[config.mk]
export PLATFORM = ihp-sg13g2
export DESIGN_NAME = puf_auth_verifier
export DESIGN_NICKNAME = d
export VERILOG_FILES = /design/src/rtl/puf_pkg.sv /design/src/rtl/hamming_popcount.sv /design/src/rtl/puf_auth_verifier.sv
export SDC_FILE = /design/constraint.sdc
export NUM_CORES = 1
export LEC_CHECK = 0
export BUFFER_PORTS_ARGS = -buffer_cell sg13g2_buf_2
export CAP_MARGIN = 15
export CORE_ASPECT_RATIO = 0.75
export CORE_MARGIN = 18
export CORE_UTILIZATION = 65
export CTS_CLUSTER_SIZE = 7
export DETAILED_ROUTE_END_ITERATION = 6
export GPL_TIMING_DRIVEN = 1
export PLACE_DENSITY = 0.88
export RECOVER_POWER = 50
export REMOVE_ABC_BUFFERS = 1
export SYNTH_ARGS = -nofsm -noshare
export SYNTH_HDL_FRONTEND = slang
export SYNTH_SLANG_ARGS = --single-unit
[constraint.sdc]
create_clock -name clk -period 3.3 [get_ports clk]
set_input_delay 0.99 -clock clk [delete_from_list [all_inputs] [get_ports clk]]
set_output_delay 0.99 -clock clk [all_outputs]
set_load 0.005 [all_outputs]
[src/rtl/puf_pkg.sv]
// puf_pkg: shared state encoding, default widths and width helper for the PUF verifier
package puf_pkg;
  typedef enum logic [2:0] {IDLE, PRESET, EVAL, CAPTURE, COMPARE, FINISH} state_t;
  localparam int CW_DEF = 8;
  localparam int RW_DEF = 8;
  function automatic int clog2(input int v);
    for (int r = 0; r < 31; r++) if ((1 << r) >= v) return r;
    return 31;
  endfunction
endpackage

[src/rtl/hamming_popcount.sv]
// hamming_popcount: number of differing bits between two W-bit words
module hamming_popcount import puf_pkg::*; #(
  parameter int W  = RW_DEF,
  parameter int HW = clog2(W + 1)
) (
  input  logic [W-1:0]  a,
  input  logic [W-1:0]  b,
  output logic [HW-1:0] hd
);
  // accumulate one per mismatching bit position
  always_comb begin
    hd = '0;
    for (int i = 0; i < W; i++) hd = hd + HW'(a[i] ^ b[i]);
  end
endmodule

[src/rtl/puf_auth_verifier.sv]
// puf_auth_verifier: issues challenges to a ring-oscillator PUF, enrolls golden CRPs and verifies responses by Hamming distance
module puf_auth_verifier import puf_pkg::*; #(
  parameter int CW          = CW_DEF,
  parameter int RW          = RW_DEF,
  parameter int NUM_CHAL    = 4,
  parameter int EVAL_CYCLES = 1024,
  parameter int HD_MAX      = 2,
  parameter int FAIL_MAX    = 0
) (
  input  logic                               clk,
  input  logic                               reset,
  input  logic                               start,
  input  logic                               enroll,
  input  logic [CW-1:0]                      chal_base,
  output logic [0:CW-1]                      puf_challenge,
  output logic                               puf_reset,
  output logic                               puf_en,
  input  logic [0:RW-1]                      puf_response,
  output logic                               busy,
  output logic                               done,
  output logic                               pass,
  output logic                               enrolled,
  output logic [clog2(NUM_CHAL*RW+1)-1:0]    hd_total
);
  localparam int IW = clog2(NUM_CHAL + 1);
  localparam int EW = clog2(EVAL_CYCLES + 1);
  localparam int HW = clog2(RW + 1);
  localparam int TW = clog2(NUM_CHAL * RW + 1);
  state_t                 state;
  logic                   mode;
  logic [CW-1:0]          base;
  logic [IW-1:0]          idx;
  logic [IW-1:0]          fail_cnt;
  logic [IW-1:0]          fail_nx;
  logic [EW-1:0]          ecnt;
  logic [RW-1:0]          resp_q;
  logic [NUM_CHAL*RW-1:0] store;
  logic [HW-1:0]          hd;
  logic                   last;
  logic                   skip;
  hamming_popcount #(.W(RW), .HW(HW)) u_hd (
    .a  (resp_q),
    .b  (store[int'(idx)*RW +: RW]),
    .hd (hd)
  );
  assign fail_nx = fail_cnt + IW'(int'(hd) > HD_MAX);
  assign last    = int'(idx) == NUM_CHAL - 1;
  assign skip    = !mode && !enrolled;
  // run sequencer; every PUF-facing and host-facing output is registered on the transition into its state
  always_ff @(posedge clk) begin
    if (reset) begin
      state         <= IDLE;
      mode          <= 1'b0;
      base          <= '0;
      idx           <= '0;
      fail_cnt      <= '0;
      ecnt          <= '0;
      resp_q        <= '0;
      store         <= '0;
      puf_challenge <= '0;
      puf_reset     <= 1'b0;
      puf_en        <= 1'b0;
      busy          <= 1'b0;
      done          <= 1'b0;
      pass          <= 1'b0;
      enrolled      <= 1'b0;
      hd_total      <= '0;
    end else begin
      done <= 1'b0;
      case (state)
        IDLE: if (start) begin
          state    <= PRESET;
          mode     <= enroll;
          base     <= chal_base;
          idx      <= '0;
          fail_cnt <= '0;
          hd_total <= '0;
          busy     <= 1'b1;
          pass     <= 1'b0;
          if (enroll || enrolled) begin
            puf_challenge <= chal_base;
            puf_reset     <= 1'b1;
          end
        end
        PRESET: if (skip) begin
          state <= FINISH;
          done  <= 1'b1;
        end else begin
          state     <= EVAL;
          puf_reset <= 1'b0;
          puf_en    <= 1'b1;
          ecnt      <= '0;
        end
        EVAL: begin
          ecnt <= ecnt + 1'b1;
          if (int'(ecnt) == EVAL_CYCLES - 1) begin
            state  <= CAPTURE;
            puf_en <= 1'b0;
          end
        end
        CAPTURE: begin
          resp_q <= puf_response;
          state  <= COMPARE;
        end
        COMPARE: begin
          if (mode) store[int'(idx)*RW +: RW] <= resp_q;
          else begin
            hd_total <= hd_total + TW'(hd);
            fail_cnt <= fail_nx;
          end
          if (last) begin
            state    <= FINISH;
            done     <= 1'b1;
            enrolled <= mode || enrolled;
            pass     <= mode || (int'(fail_nx) <= FAIL_MAX);
          end else begin
            idx           <= idx + 1'b1;
            state         <= PRESET;
            puf_challenge <= base + CW'(idx) + 1'b1;
            puf_reset     <= 1'b1;
          end
        end
        FINISH: begin
          state <= IDLE;
          busy  <= 1'b0;
        end
        default: state <= IDLE;
      endcase
    end
  end
endmodule

==> summary.md, run 1 <==
| Metric | Value |
|---|---|
| Routed Antenna Nets | `0` |
| Relative slew margins | `0.7775` |
| Most common cell in the netlist | `nand2_1` |
| Crit-path max FO | `8` |
| Setup TNS after final layout | `0 ns` |
| Vias in the first global route | `4438` |
| Worst setup path end | `hd_total[5]` |
| Clk buf depth | `2` |
| Layout cell share with drive strength beyond 1 | `0.05718` |
| Hold path cells | `2` |
| Reg-to-reg slack, setup | `0.64 ns` |
| Rows | `27` |
| Setup bufs post-CTS | `0` |
| Routability cong. | `0.4710` |
| Main synth FF type | `dfrbpq_1` |
| Die area | `0.02442 mm2` |
| Synth Area per Inst | `15.34 um2` |
| Root buf cell | `buf_4` |
| Stages on worst setup path | `13` |
| Vias | `4403` |
| Hpwl dp | `12.76 mm` |
| Worst Setup SP | `idx[1]` |
| I/O Pins | `40` |
| TritonCTS clock tree | `done` |
| CP Class | `reg2reg` |
| Final hold violations | `0` |
| Worst path required time | `3.53 ns` |
| Top cell by count, worst path | `xnor2_1` |
| Die Y | `139.9 um` |
| Antenna cell count | `0` |
| Crit path buf inv count | `1` |
| Initial core utilization | `0.6631` |
| DR WL/cell | `21.62 um` |
| Number of CTS-inserted buffers | `17` |
| IO buf count | `39` |
| Max incr delay on CP | `0.25 ns` |
| Routed vias/inst | `5.855` |
| Clk pin slew, worst setup/hold paths | `0.04 ns` |
| Num Clock Sinks | `89` |
| Worst hold path class | `reg2reg` |
| Gate Count Post-Synth | `610` |
| Max-fanout violation count | `1` |
| First-pass GRT wire length | `26.98 mm` |
| DRC Markers | `0` |
| Largest cells by area after synthesis | `dfrbpq_1 47%, a21oi_1 8.1%, nand2_1 7.8%, mux2_1 4.8%, nor2_1 4.5%` |
| Largest net degree at the start of global routing | `17` |
| Die X-Extent | `174.5 um` |
| Distinct cell type count after synthesis | `34` |
| Cell breakdown of the critical path | `buf_1, mux2_1, a22oi_1, xnor2_1, xnor2_1, xnor2_1, a21o_1, nor3_2, or4_1, or4_1, a22oi_1, nand3_1, mux2_1` |
| Slew @ Worst Pin | `0.5580 ns` |
| Synth cell count leaders | `101 x nand2_1, 89 x dfrbpq_1, 84 x a21oi_1` |
| GRT overflow | `0` |
| Yosys Warn Count | `1` |
| P_leak | `0.2761 uW` |
| Worst R2R End | `hd_total[5]` |
| Max H-tree Level | `4` |
| Final instance area | `0.01059 mm2` |
| Dominant cell type by area after synthesis | `dfrbpq_1` |
| Sequential fraction of the synthesis area | `0.4661` |
| DP Area | `0.01019 mm2` |
| RSZ-0062 raised after global routing | `no` |
| Max-slew violations | `0` |
| CTS Hold Bufs | `0` |
| Synthesized flop and latch total | `89` |
| Critical Path Sink Type | `flip-flop` |
| Post-cts resize count | `0` |
| Reg-to-Reg Start | `idx[1]` |
| Routed WL | `16.26 mm` |
| Power Density | `245.6 mW/mm2` |
| Core area | `0.01411 mm2` |
| Max_cap viols | `0` |
| CP Data Arrival Time | `2.89 ns` |
| Max Fclk | `0.3759 GHz` |
| Setup crit start kind | `flip-flop` |
| Status | `finished with violations` |
| Area overhead of the layout relative to synthesis | `13.25%` |
| Worst VDD drop | `3860 uV` |
| Final Skew | `0.004779 ns` |
| Fin crit share | `0.8061` |
| N_taps | `0` |
| TritonRoute pass-1 iters | `4` |
| Final #Nets | `767` |
| Slowest-stage cell, CP | `dfrbpq_1` |
| CP delay by family, top | `simple AND/OR/NAND/NOR gates` |
| Overall Global Routing Usage | `0.09471` |
| Synth top area share | `0.4661` |
| Clk Latency, worst-skew pair | `0.34 ns` |
| First DRT Iteration DRCs | `275` |
| Violated checks | `fanout limit` |
| R2R cell count | `13` |
| Tmin final | `2.660 ns` |
| Antenna violations before repair | `0` |
| # setup viols final | `0` |
| Post-Syn Area | `0.009355 mm2` |
through the flow:
step / util / std cells / power, uW / setup WS [ns] / hold slack, ns
floorplan: - / 653 / 1833 / 0.7696 / 0.2707
global placement: 0.7225 / 728 / 1949 / 0.8042 / 0.2905
detailed placement: 0.7225 / 728 / 1966 / 0.6781 / 0.2995
CTS: 0.7530 / 752 / 2616 / 0.6690 / 0.3093
global route: 0.7509 / 752 / 2710 / 0.4608 / 0.3181
finish: 0.7509 / 752 / 2601 / 0.6399 / 0.3045
flip-flops by register name (all words and copies together), names as in the netlist:
signal         cells
state              3
resp_q             8
puf_challenge      8
mode               1
ecnt              11
done               1
pass               1
busy               1
idx                3
puf_reset          1
enrolled           1
store             32
hd_total           6
base               8
puf_en             1
fail_cnt           3
cell families (layout without fill, tap and decap cells):
kind of cell           count (synthesis)  count (layout)  share of synthesized area
XOR/XNOR                              32              32                    0.04965
other                                  1              89                  0.0007758
buffers and inverters                 60             114                    0.05314
AND/OR/NAND/NOR                      272             272                     0.2407
AO/OA/AOI/OAI                        128             128                     0.1309
multiplexers                          28              28                    0.05877
flip-flops                            89              89                     0.4661
per-layer routing:
metal	vias to the layer above	global-route usage	wire length, um
Metal1	2311	-	-
Metal5	-	0	39
Metal2	1969	0.2473	8506
Metal3	121	0.1442	7087
Metal4	2	0.0007561	623
final cells by class:
cell class | instances | area, um2
clock inverters | 7 | 38.10
clock buffers | 17 | 391.9
fillers | 604 | 3514
inverters | 15 | 81.65
repair buffers | 75 | 586.1
multi-input cells | 460 | 4491
flip-flops and latches | 89 | 4360
tie cells | 89 | 645.9
worst min path at each step:
stage	slack [ns]	startpoint	endpoint
floorplan	0.27	store[10]	store[10]
global placement	0.29	store[10]	store[10]
detailed placement	0.30	store[13]	store[13]
CTS	0.31	store[13]	store[13]
global route	0.32	store[13]	store[13]
finish	0.30	puf_challenge[3]	puf_challenge[3]
cells in the final DEF (no fill, tap or decap), types with 3 or more instances in the layout:
master / n
nand2_1: 101
dfrbpq_1: 89
tiehi: 89
a21oi_1: 84
nor2_1: 58
buf_1: 52
xnor2_1: 26
mux2_1: 25
and2_1: 24
buf_2: 23
inv_1: 22
o21ai_1: 21
nand2b_1: 20
nand3_1: 17
buf_8: 16
a22oi_1: 14
nor3_1: 13
or2_1: 10
nand4_1: 8
nor2b_1: 6
a21o_1: 6
xor2_1: 6
nand3b_1: 4
a221oi_1: 3
or4_1: 3
report_power, final:
part / internal (uW) / total, uW / switching (uW)
combinational: 128 / 358 / 230
sequential: 1550 / 1590 / 44.4
clock: 372 / 650 / 277
worst min-delay path, delay by kind of cell (launching register included):
kind,cells,cell delay (ns)
flops,1,0.18
simple gates,1,0.03
compound gates,1,0.07
Power figures use the tool's default switching activity.
==> inputs of run 2 (changes only) <==
ABC_AREA = 1   (was unset)
CORE_UTILIZATION = 60   (was 65)
PLACE_DENSITY = 0.82   (was 0.88)
clock period = 2.7 ns   (was 3.3 ns; I/O delays follow)
==> run 2 against run 1 <==
The run still ends with fanout limit unresolved. Setup slack worse by 0.42 ns. Count of clock-buffer cells in the layout unchanged. Global-route usage down 0.13 points. Sequential power grew 19%. First-iteration DRC count up 19%. Synthesized area is 3.8% lower. Die area increased by 3.3%. Combinational power fell by 23%. Maximum frequency is 7.4% higher. Register-to-register slack worse by 0.42 ns. Power up 34%. Hold slack got worse by 0.014 ns. Critical endpoint is now pass.
==> summary.md, run 2 <==
| Metric | Value |
|---|---|
| Status | `finished with violations` |
| Violated checks | `fanout limit` |
| Worst VDD drop | `6145 uV (+59%)` |
| Fin cells | `787 (+4.7%)` |
| Layout cell share with drive strength beyond 1 | `0.1042 (+0.04701)` |
| Yosys Warn Count | `1 (unchanged)` |
| Worst path required time | `2.88 ns (-0.65 ns)` |
| Overall Global Routing Usage | `0.09341 (-0.001295)` |
| Top cell by count, worst path | `nand2_2` |
| Tmin final | `2.477 ns (-0.1827 ns)` |
| Vias | `4455 (+1.2%)` |
| Most common cell after layout, fill and taps aside | `inv_1` |
| Initial core utilization | `0.6251 (-0.03797)` |
| Power Density | `325.6 mW/mm2 (+33%)` |
| Main combinational cell family by area after synthesis | `compound AO/OA/AOI/OAI gates` |
| Post-synthesis mux area share | `0 (-0.05877)` |
| Die X-Extent | `177.4 um (+1.7%)` |
| Num Clock Sinks | `89 (unchanged)` |
| Max reg flops | `32 (unchanged)` |
| Max_cap viols | `0 (unchanged)` |
| GRT overflow | `0 (unchanged)` |
| Hpwl dp | `12.63 mm (-1.0%)` |
| Multi-input gate area | `0.003730 mm2 (-17%)` |
| Routed Antenna Nets | `0 (unchanged)` |
| TritonRoute pass-1 iters | `5 (+1)` |
| Sequential fraction of the synthesis area | `0.4843 (+0.01822)` |
| Final hold violations | `0 (unchanged)` |
| Setup TNS after final layout | `0 ns (unchanged)` |
| Main synth FF type | `dfrbpq_1` |
| Slew @ Worst Pin | `0.4301 ns (-0.1279 ns)` |
| Tot Pwr | `3487 uW (+34%)` |
| Routed WL | `16.83 mm (+3.5%)` |
| Fin crit share | `0.9176 (+0.1115)` |
| Vias in the first global route | `4420 (-0.41%)` |
| I/O Pins | `40 (unchanged)` |
| Crit-path max FO | `6 (-2)` |
| Synthesized flop and latch total | `89 (unchanged)` |
| Xor/xnor share of the synthesized area | `0.02419 (-0.02547)` |
| Rows | `27 (unchanged)` |
| Post-Syn Area | `0.009003 mm2 (-3.8%)` |
| Max-fanout violation count | `1 (unchanged)` |
| P_leak | `0.2919 uW (+5.7%)` |
| Max Fclk | `0.4036 GHz (+7.4%)` |
| First DRT Iteration DRCs | `327 (+19%)` |
| Clk pin slew, worst setup/hold paths | `0.03 ns (about the same)` |
| Synth Area per Inst | `14.22 um2 (-7.3%)` |
| # setup viols final | `0 (unchanged)` |
| Area overhead of the layout relative to synthesis | `18.96%` |
| Die area | `0.02521 mm2 (+3.3%)` |
| Routability cong. | `0.4655 (-1.2%)` |
| CTS Hold Bufs | `0 (unchanged)` |
| Synth top area share | `0.4843 (+0.01822)` |
| Most frequent cells in the layout | `106 x inv_1, 95 x a21oi_1, 89 x tiehi, 87 x dfrbpq_1, 75 x nand2_1` |
| First-pass GRT wire length | `27.24 mm (+0.96%)` |
| Dominant cell type by area after synthesis | `dfrbpq_1` |
| Synth cell count leaders | `99 x inv_1, 96 x a21oi_1, 89 x dfrbpq_1` |
| Slowest-stage cell, CP | `dfrbpq_2` |
| Max-slew violations | `0 (unchanged)` |
| Reg area | `0.004364 mm2 (about the same)` |
| Max H-tree Level | `4 (unchanged)` |
| Gate Count Post-Synth | `633 (+3.8%)` |
| Dpl cells | `759 (+4.3%)` |
| Clk Latency, worst-skew pair | `0.30 ns (-0.04 ns)` |
| CP Class | `reg2reg` |
| Post-synthesis compound-gate area fraction | `0.1964 (+0.06558)` |
| Most common cell in the netlist | `inv_1` |
| Antenna violations before repair | `0 (unchanged)` |
| Final Skew | `0.01013 ns (+0.005350 ns)` |
| Final core occ | `0.7436 (-0.007262)` |
| Crit path buf inv count | `5 (+4)` |
| Distinct cell type count after synthesis | `29 (-15%)` |
| Max incr delay on CP | `0.21 ns (-0.04 ns)` |
| Number of CTS-inserted buffers | `17 (unchanged)` |
| Clk buf depth | `2 (unchanged)` |
| Relative slew margins | `0.8285 (+0.05101)` |
| Root buf cell | `buf_8` |
| DRC Markers | `0 (unchanged)` |
| CP Data Arrival Time | `2.66 ns (-0.23 ns)` |
| N_taps | `0 (unchanged)` |
| Die Y | `142.1 um (+1.6%)` |
| Critical Path Sink Type | `flip-flop` |
| Top flop regs | `store: 32 flops, ecnt: 11 flops` |
| Final #Nets | `802 (+4.6%)` |
| DR WL/cell | `21.38 um (-1.1%)` |
| TritonCTS clock tree | `done` |
| CP delay by family, top | `simple AND/OR/NAND/NOR gates` |
| Largest cells by area after synthesis | `dfrbpq_1 48%, a21oi_1 9.7%, o21ai_1 6.6%, nand2_1 6.0%, inv_1 6.0%` |
| RSZ-0062 raised after global routing | `yes` |
| Routed vias/inst | `5.661 (-3.3%)` |
| Simple-gate share of the synthesized area | `0.1919 (-0.04884)` |
| Biggest register | `store` |
| Antenna cell count | `0 (unchanged)` |
| Worst hold path class | `reg2reg` |
| Fill count | `657 (+8.8%)` |
| Largest net degree at the start of global routing | `17 (unchanged)` |
| Core area | `0.01440 mm2 (+2.1%)` |
| Setup crit start kind | `flip-flop` |
| IO buf count | `39 (unchanged)` |
| Hold slack | `0.2905 ns (-0.01400 ns)` |
-- run 2: cell types whose count changed after synthesis, moves of 10 or more --
| cell | previous run | this run |
|---|---|---|
| inv_1 | 15 | 99 |
| nand2b_1 | 20 | 6 |
| nand3_1 | 17 | 28 |
| o21ai_1 | 21 | 65 |
| nand2_2 | 0 | 20 |
| and2_1 | 24 | 3 |
| a21oi_1 | 84 | 96 |
| nand2_1 | 101 | 75 |
| nor2_1 | 58 | 39 |
| or2_1 | 10 | 0 |
| xnor2_1 | 26 | 6 |
| mux2_1 | 25 | 0 |
-- run 2: cells by family (layout without fill, tap and decap cells) --
| kind of cell | Yosys count | in the layout |
|---|---|---|
| other cells | 1 | 89 |
| simple gates | 204 | 204 |
| flops | 89 | 89 |
| buf+inv | 138 | 204 |
| xor+xnor | 15 | 15 |
| compound gates | 186 | 186 |
-- run 2: stage by stage --
step                      instance area (um2)  setup WS [ns]
after CTS                               10680         0.1646
after global placement                   9896         0.3418
after floorplan                          9295         0.5724
after global routing                    10710       -0.03258
final                                   10710         0.2226
after detailed placement                 9896         0.1914
-- run 2: cell type report --
cell class,instances,share of cell area
multi-input cells,405,0.3483
repair buffers,77,0.05675
flip-flops and latches,89,0.4074
clock inverters,7,0.003558
tie cells,89,0.06031
clock buffers,17,0.06996
inverters,103,0.05370
-- run 2: power by group --
group | total (uW) | internal [uW] | switching (uW)
clock network | 1310 | 894 | 420
logic | 274 | 88.7 | 186
registers | 1900 | 1870 | 28.0
-- run 2: what timing repair did --
| action | in CTS | in global routing |
|---|---|---|
| setup buffers | 0 | 4 |
| endpoints found under the setup margin | 0 | 8 |
| resized for setup | 0 | 8 |
-- run 2: worst min-delay path: cells and delay by family (launching register included) --
kind,cells,cell delay [ns]
buffers and inverters,1,0.03
flip-flops,1,0.18
AO/OA/AOI/OAI,1,0.05
-- run 2: final timing paths --
check	slack, ns	depth (start not counted)	from	endpoint
worst max register to register	0.22	29	idx[1]	pass
worst max-delay path	0.22	29	idx[1]	pass
worst min-delay path	0.29	2	store[21]	store[21]
worst min register to register	0.29	2	store[21]	store[21]
-- run 2: layer usage --
metal | share of wire | global-route usage | wire length (um) | up-vias
Metal5 | 0.0013 | 0 | 22 | -
Metal3 | 0.43 | 0.1450 | 7152 | 170
Metal4 | 0.049 | 0.002008 | 817 | 4
Metal2 | 0.53 | 0.2382 | 8834 | 1954
Metal1 | - | - | - | 2327
